$ cat src/rtl/instruction_memory.sv
// Byte-loadable instruction memory for the IF stage: the debug unit streams bytes
// MSB-first into a flat byte array, and the word at i_pc is read combinationally.
module instruction_memory #(
  parameter int PC_SIZE            = 32,
  parameter int BYTE_SIZE          = 8,
  parameter int WORD_SIZE_IN_BYTES = 4,
  parameter int MEM_SIZE_IN_WORDS  = 64,
  localparam int WORD_SIZE         = BYTE_SIZE * WORD_SIZE_IN_BYTES,
  localparam int MEM_BYTES         = MEM_SIZE_IN_WORDS * WORD_SIZE_IN_BYTES,
  localparam int PTR_W             = $clog2(MEM_BYTES) + 1
) (
  input  logic                 i_clk,
  input  logic                 i_reset,
  input  logic                 i_clear,
  input  logic                 i_write,
  input  logic [BYTE_SIZE-1:0] i_data,
  input  logic [PC_SIZE-1:0]   i_pc,
  output logic [WORD_SIZE-1:0] o_instruction,
  output logic                 o_full,
  output logic                 o_empty,
  output logic [PTR_W-1:0]     o_word_count
);

  localparam int ADDR_W = $clog2(MEM_BYTES);
  localparam int BOFS_W = $clog2(WORD_SIZE_IN_BYTES);
  localparam int WIDX_W = $clog2(MEM_SIZE_IN_WORDS);

  logic [BYTE_SIZE-1:0] r_mem [MEM_BYTES];
  logic [PTR_W-1:0]     r_wr_ptr;

  logic                 w_full;
  logic [PC_SIZE-3:0]   w_pc_word;
  logic [WIDX_W-1:0]    w_word_idx;
  logic                 w_in_range;
  logic                 w_unused_pc_lsb;

  assign w_full = (r_wr_ptr == PTR_W'(MEM_BYTES));

  // Writes saturate at full: no wrap-around, extra bytes are dropped.
  always_ff @(posedge i_clk or negedge i_reset) begin
    if (!i_reset) begin
      for (int i = 0; i < MEM_BYTES; i++) r_mem[i] <= '0;
      r_wr_ptr <= '0;
    end else if (i_clear) begin
      for (int i = 0; i < MEM_BYTES; i++) r_mem[i] <= '0;
      r_wr_ptr <= '0;
    end else if (i_write && !w_full) begin
      r_mem[r_wr_ptr[ADDR_W-1:0]] <= i_data;
      r_wr_ptr <= r_wr_ptr + PTR_W'(1);
    end
  end

  assign w_pc_word       = i_pc[PC_SIZE-1:2];
  assign w_word_idx      = w_pc_word[WIDX_W-1:0];
  assign w_in_range      = (w_pc_word < (PC_SIZE-2)'(MEM_SIZE_IN_WORDS));
  assign w_unused_pc_lsb = ^i_pc[1:0];

  // Byte 0 of a word lands in the most significant lane (big-endian).
  generate
    for (genvar gi = 0; gi < WORD_SIZE_IN_BYTES; gi++) begin : g_lane
      assign o_instruction[WORD_SIZE-1-gi*BYTE_SIZE -: BYTE_SIZE] =
        w_in_range ? r_mem[{w_word_idx, BOFS_W'(gi)}] : '0;
    end
  endgenerate

  assign o_full       = w_full;
  assign o_empty      = (r_wr_ptr == '0);
  assign o_word_count = r_wr_ptr >> BOFS_W;

endmodule

$ cat config.mk
export PLATFORM = asap7
export DESIGN_NAME = instruction_memory
export DESIGN_NICKNAME = d
export VERILOG_FILES = /design/src/rtl/instruction_memory.sv
export SDC_FILE = /design/constraint.sdc
export NUM_CORES = 2
export LEC_CHECK = 0
export CAP_MARGIN = 0
export CORE_MARGIN = 0.5
export CORE_UTILIZATION = 53
export CORNER = BC
export CTS_BUF_LIST = BUFx4_ASAP7_75t_R BUFx8_ASAP7_75t_R
export DETAILED_ROUTE_END_ITERATION = 8
export DONT_BUFFER_PORTS = 1
export GPL_TIMING_DRIVEN = 0
export PLACE_DENSITY_LB_ADDON = 0.3
export SYNTH_ARGS = -nofsm -noshare
export SYNTH_HDL_FRONTEND = slang
export SYNTH_SLANG_ARGS = --single-unit
$ cat constraint.sdc
# times in ps, capacitances in fF
create_clock -name i_clk -period 674 [get_ports i_clk]
set_input_delay 67.4 -clock i_clk [delete_from_list [all_inputs] [get_ports i_clk]]
set_output_delay 67.4 -clock i_clk [all_outputs]
set_load 3 [all_outputs]
==> results.toml <==
[finish]
area.growth.synth_to_final_pct = 11.1
layout-drive-gt1-share = 0.303
finalNetCount = 14000
highest_count_cells_in_the_layout_ignoring_fill_and_taps = "2057 x DFFASRHQNx1_ASAP7_75t_R, 2057 x TIEHIx1_ASAP7_75t_R, 1832 x OA211x2_ASAP7_75t_R"
antenna_cells_inserted = 0
final_design_area_no_fill_um2 = 1860
layout.filler_cells = 16700

[min_path]
hold_path.startpoint = "i_data[7]"
worst_hold_path.num_cells = 3
hold_path_end = "r_mem[39]"
worstHoldPathType = "input port to flop"

[setup_path]
reg2reg_slack_ps = 270
critical_path.most_common_cell = "BUFx24_ASAP7_75t_R"
ordered_list_of_cells_on_the_worst_path = "BUFx2, BUFx2, BUFx2, BUFx2, BUFx24, BUFx24, BUFx16f, BUFx24, BUFx24, BUFx24, BUFx24, BUFx16f"
cp-start-kind = "input port"
worstSetupPathType = "input port to async pin"
cpLargestDelayFamily = "buffers and inverters"
arrival_ps = 719
critPathMaxStageDelay_ps = 54
worstReg2RegEnd = "r_mem[1117]"
crit_path_end_kind = "async pin"
critical_path.max_fanout = 120
timing.rr.start = "r_wr_ptr[2]"
r2r_cells = 7
critPathBufInv = 12
critical_path.slowest_cell = "BUFx24_ASAP7_75t_R"
cp.required_ps = 807

[sta]
layout_min_cycle_time_ps = 586
achievable_freq_mhz = 1710
final.setup_skew_ps = 14.7
timing_hold_violations_final = 0
timing.slew.headroom = -0.433
tightest_slew_ps = 459
setup_viol = 0
layout_worst_path_cycle_share = 0.869
slew_violations = 365
rsz0062_at_grt = "false"
final.setup.tns_ps = 0

[die]
placeableCoreArea_um2 = 3150
design.die.area_um2 = 3270
die_x_um = 57.2
die-height_um = 57.2
start_util = 0.531
top_level_ports = 87
floorplan.rows = 208

[detailed_routing]
wirelength_um = 96900
route.antenna.remaining_nets = 0
amount_of_wire_on_m3_after_detailed_routing_um = 34800
vias = 170000
drt_first_pass_iters = 8
wl_on_m2_um = 17900
drc_viols = 0
routed_wire_length_per_instance_um = 6.54
wl_m4_um = 25700
avgViaCountPerCell = 11.5
top_layer_used = "M7"
detail_route.iter0.violations = 10200

[grt]
grt_pass1_vias = 121000
global_route.usage.total = 0.337
globalRoute.totalOverflow = 0
grt_start_max_net_pins = 221
grt_first_pass_wirelength_um = 118000

[synthesis]
distinct_cells_synth = 45
syn-mean-instance-area_um2 = 0.144
synth.yosys.seq_area_share = 0.466
post_synth_inst_count = 11600
synth.yosys.warnings = 1
synthDominantAreaCellType = "DFFASRHQNx1_ASAP7_75t_R"
ys_ff_latch = 2057
yosysTopAreaCellShare = 0.466
post_synth_main_area_contributors = "DFFASRHQNx1_ASAP7_75t_R 47%, OA211x2_ASAP7_75t_R 13%, NAND2x1_ASAP7_75t_R 8.1%"
post_synth_instance_area_um2 = 1670

[power_and_ir_drop]
power.switching_w = 0.00305
comb_power_share = 0.192
powerDensity_nw_per_um2 = 4420
share_seq_of_total_power = 0.302
total_leakage_power_nw = 932
vdd_drop_max_mv = 2.07
cellInternalPower_w = 0.00516
p_sw_frac = 0.372
clkPwrFrac = 0.506

[placed_design]
dp_hpwl_um = 65900
placed_area_um2 = 1790
io_buffer_count = 0
finalWeightedCongestion = 0.867

[flow_run]
max_cap_viol_count = 0

[clock_tree]
cts_resized = 0
cts_tree = "done"
ctsHtreeMaxLevel = 4
clock-root-buffer = "BUFx8_ASAP7_75t_R"
insertion_delay_ps = 117
cts_buffers = 235
cts.sink_count = 2057
path_clk_slew_ps = 13
ctsLongestPathBuffers = 4

[outcome]
status = "finished, violations left"
failed_checks = "max-slew violations"
[metal layers]
| metal | track usage | vias to the layer above |
|---|---|---|
| M7 | 0.0180 | - |
| M6 | 0.0650 | 540 |
| M5 | 0.252 | 3175 |
| M4 | 0.339 | 9404 |
| M3 | 0.523 | 28800 |
| M2 | 0.558 | 84500 |
| M1 | - | 43400 |
[per-stage QoR]
| stage | util | hold WS (ps) | setup WS, ps | power (W) | cells |
|---|---|---|---|---|---|
| 5_1_grt | 0.590 | 6.06 | 140 | 0.00812 | 14800 |
| 2_1_floorplan | - | 37.4 | 345 | 0.00333 | 13700 |
| 6_report | 0.590 | 5.95 | 88.3 | 0.00822 | 14800 |
| 3_3_place_gp | 0.565 | 39.0 | -472 | 0.00382 | 14300 |
| 4_1_cts | 0.588 | 0.378 | 149 | 0.00789 | 14800 |
| 3_5_place_dp | 0.567 | 39.1 | 150 | 0.00392 | 14300 |
[power by group through the flow]
stage                     Clock (W)  Sequential, W  Combinational, W
after CTS                   0.00402        0.00249           0.00139
final                       0.00416        0.00248           0.00157
after detailed placement          0        0.00254           0.00138
after global placement            0        0.00254           0.00127
after global routing        0.00418        0.00248           0.00146
after floorplan                   0        0.00254          0.000791
[timing repair]
item / 4_1_cts / 5_1_grt
hold buffers: 36 / 0
setup buffers: 0 / 0
hold endpoints to repair: 360 / 0
[worst max path at each step]
stage,start,endpoint,depth (start not counted)
2_1_floorplan,i_pc[3],o_instruction[3],9
3_3_place_gp,i_reset,r_mem[1858],0
3_5_place_dp,i_pc[4],o_instruction[22],10
4_1_cts,i_pc[4],o_instruction[22],10
5_1_grt,i_pc[4],o_instruction[22],10
6_report,i_reset,r_mem[1824],12
[layout make-up]
class / count / area [µm²] / share of cell area
repair buffers: 64 / 14.1 / 0.00755
well taps: 626 / 18.3 / 0.00981
clock inverters: 37 / 2.84 / 0.00153
tie cells: 2059 / 90.1 / 0.0484
inverters: 735 / 32.2 / 0.0173
flip-flops and latches: 2057 / 780 / 0.419
multi-input cells: 7641 / 770 / 0.414
plain buffers: 1203 / 92.2 / 0.0496
clock buffers: 386 / 61.0 / 0.0328
[cells by family (layout without fill, tap and decap cells)]
kind of cell,Yosys count,count (layout),synth area share
flip-flops,2057,2057,0.466
XOR/XNOR,4,4,0.000383
AND/OR/NAND/NOR,3743,3743,0.199
buffers and inverters,1938,2425,0.0743
other,2,2059,0.0000522
AO/OA/AOI/OAI,3894,3894,0.260
[Yosys cell counts (all sizes together)]
library cell,number
AND2,409
AND3,166
AND4,25
AND5,3
AO21,771
AO22,3
AO221,12
AO222,1
AO32,9
AO33,10
AOI21,43
AOI211,66
AOI22,5
BUF,1203
DFFASRHQN,2057
INV,735
NAND2,1612
NAND3,6
NOR2,44
NOR3,1
OA21,92
OA211,1832
OA22,2
OA31,1
OA33,22
OAI21,1017
OAI22,8
OR2,169
OR3,1212
OR4,88
OR5,8
TIEHI,1
TIELO,1
XNOR2,4
[tightest hold or removal path, stage by stage]
cell	delay [ps]
BUFx2_ASAP7_75t_R	14
BUFx2_ASAP7_75t_R	25
OA211x2_ASAP7_75t_R	26
[flip-flops by register name (all words and copies together) (netlist names)]
signal / flops
r_mem: 2048
r_wr_ptr: 9
Note: power is estimated with default switching activity, not from simulation.
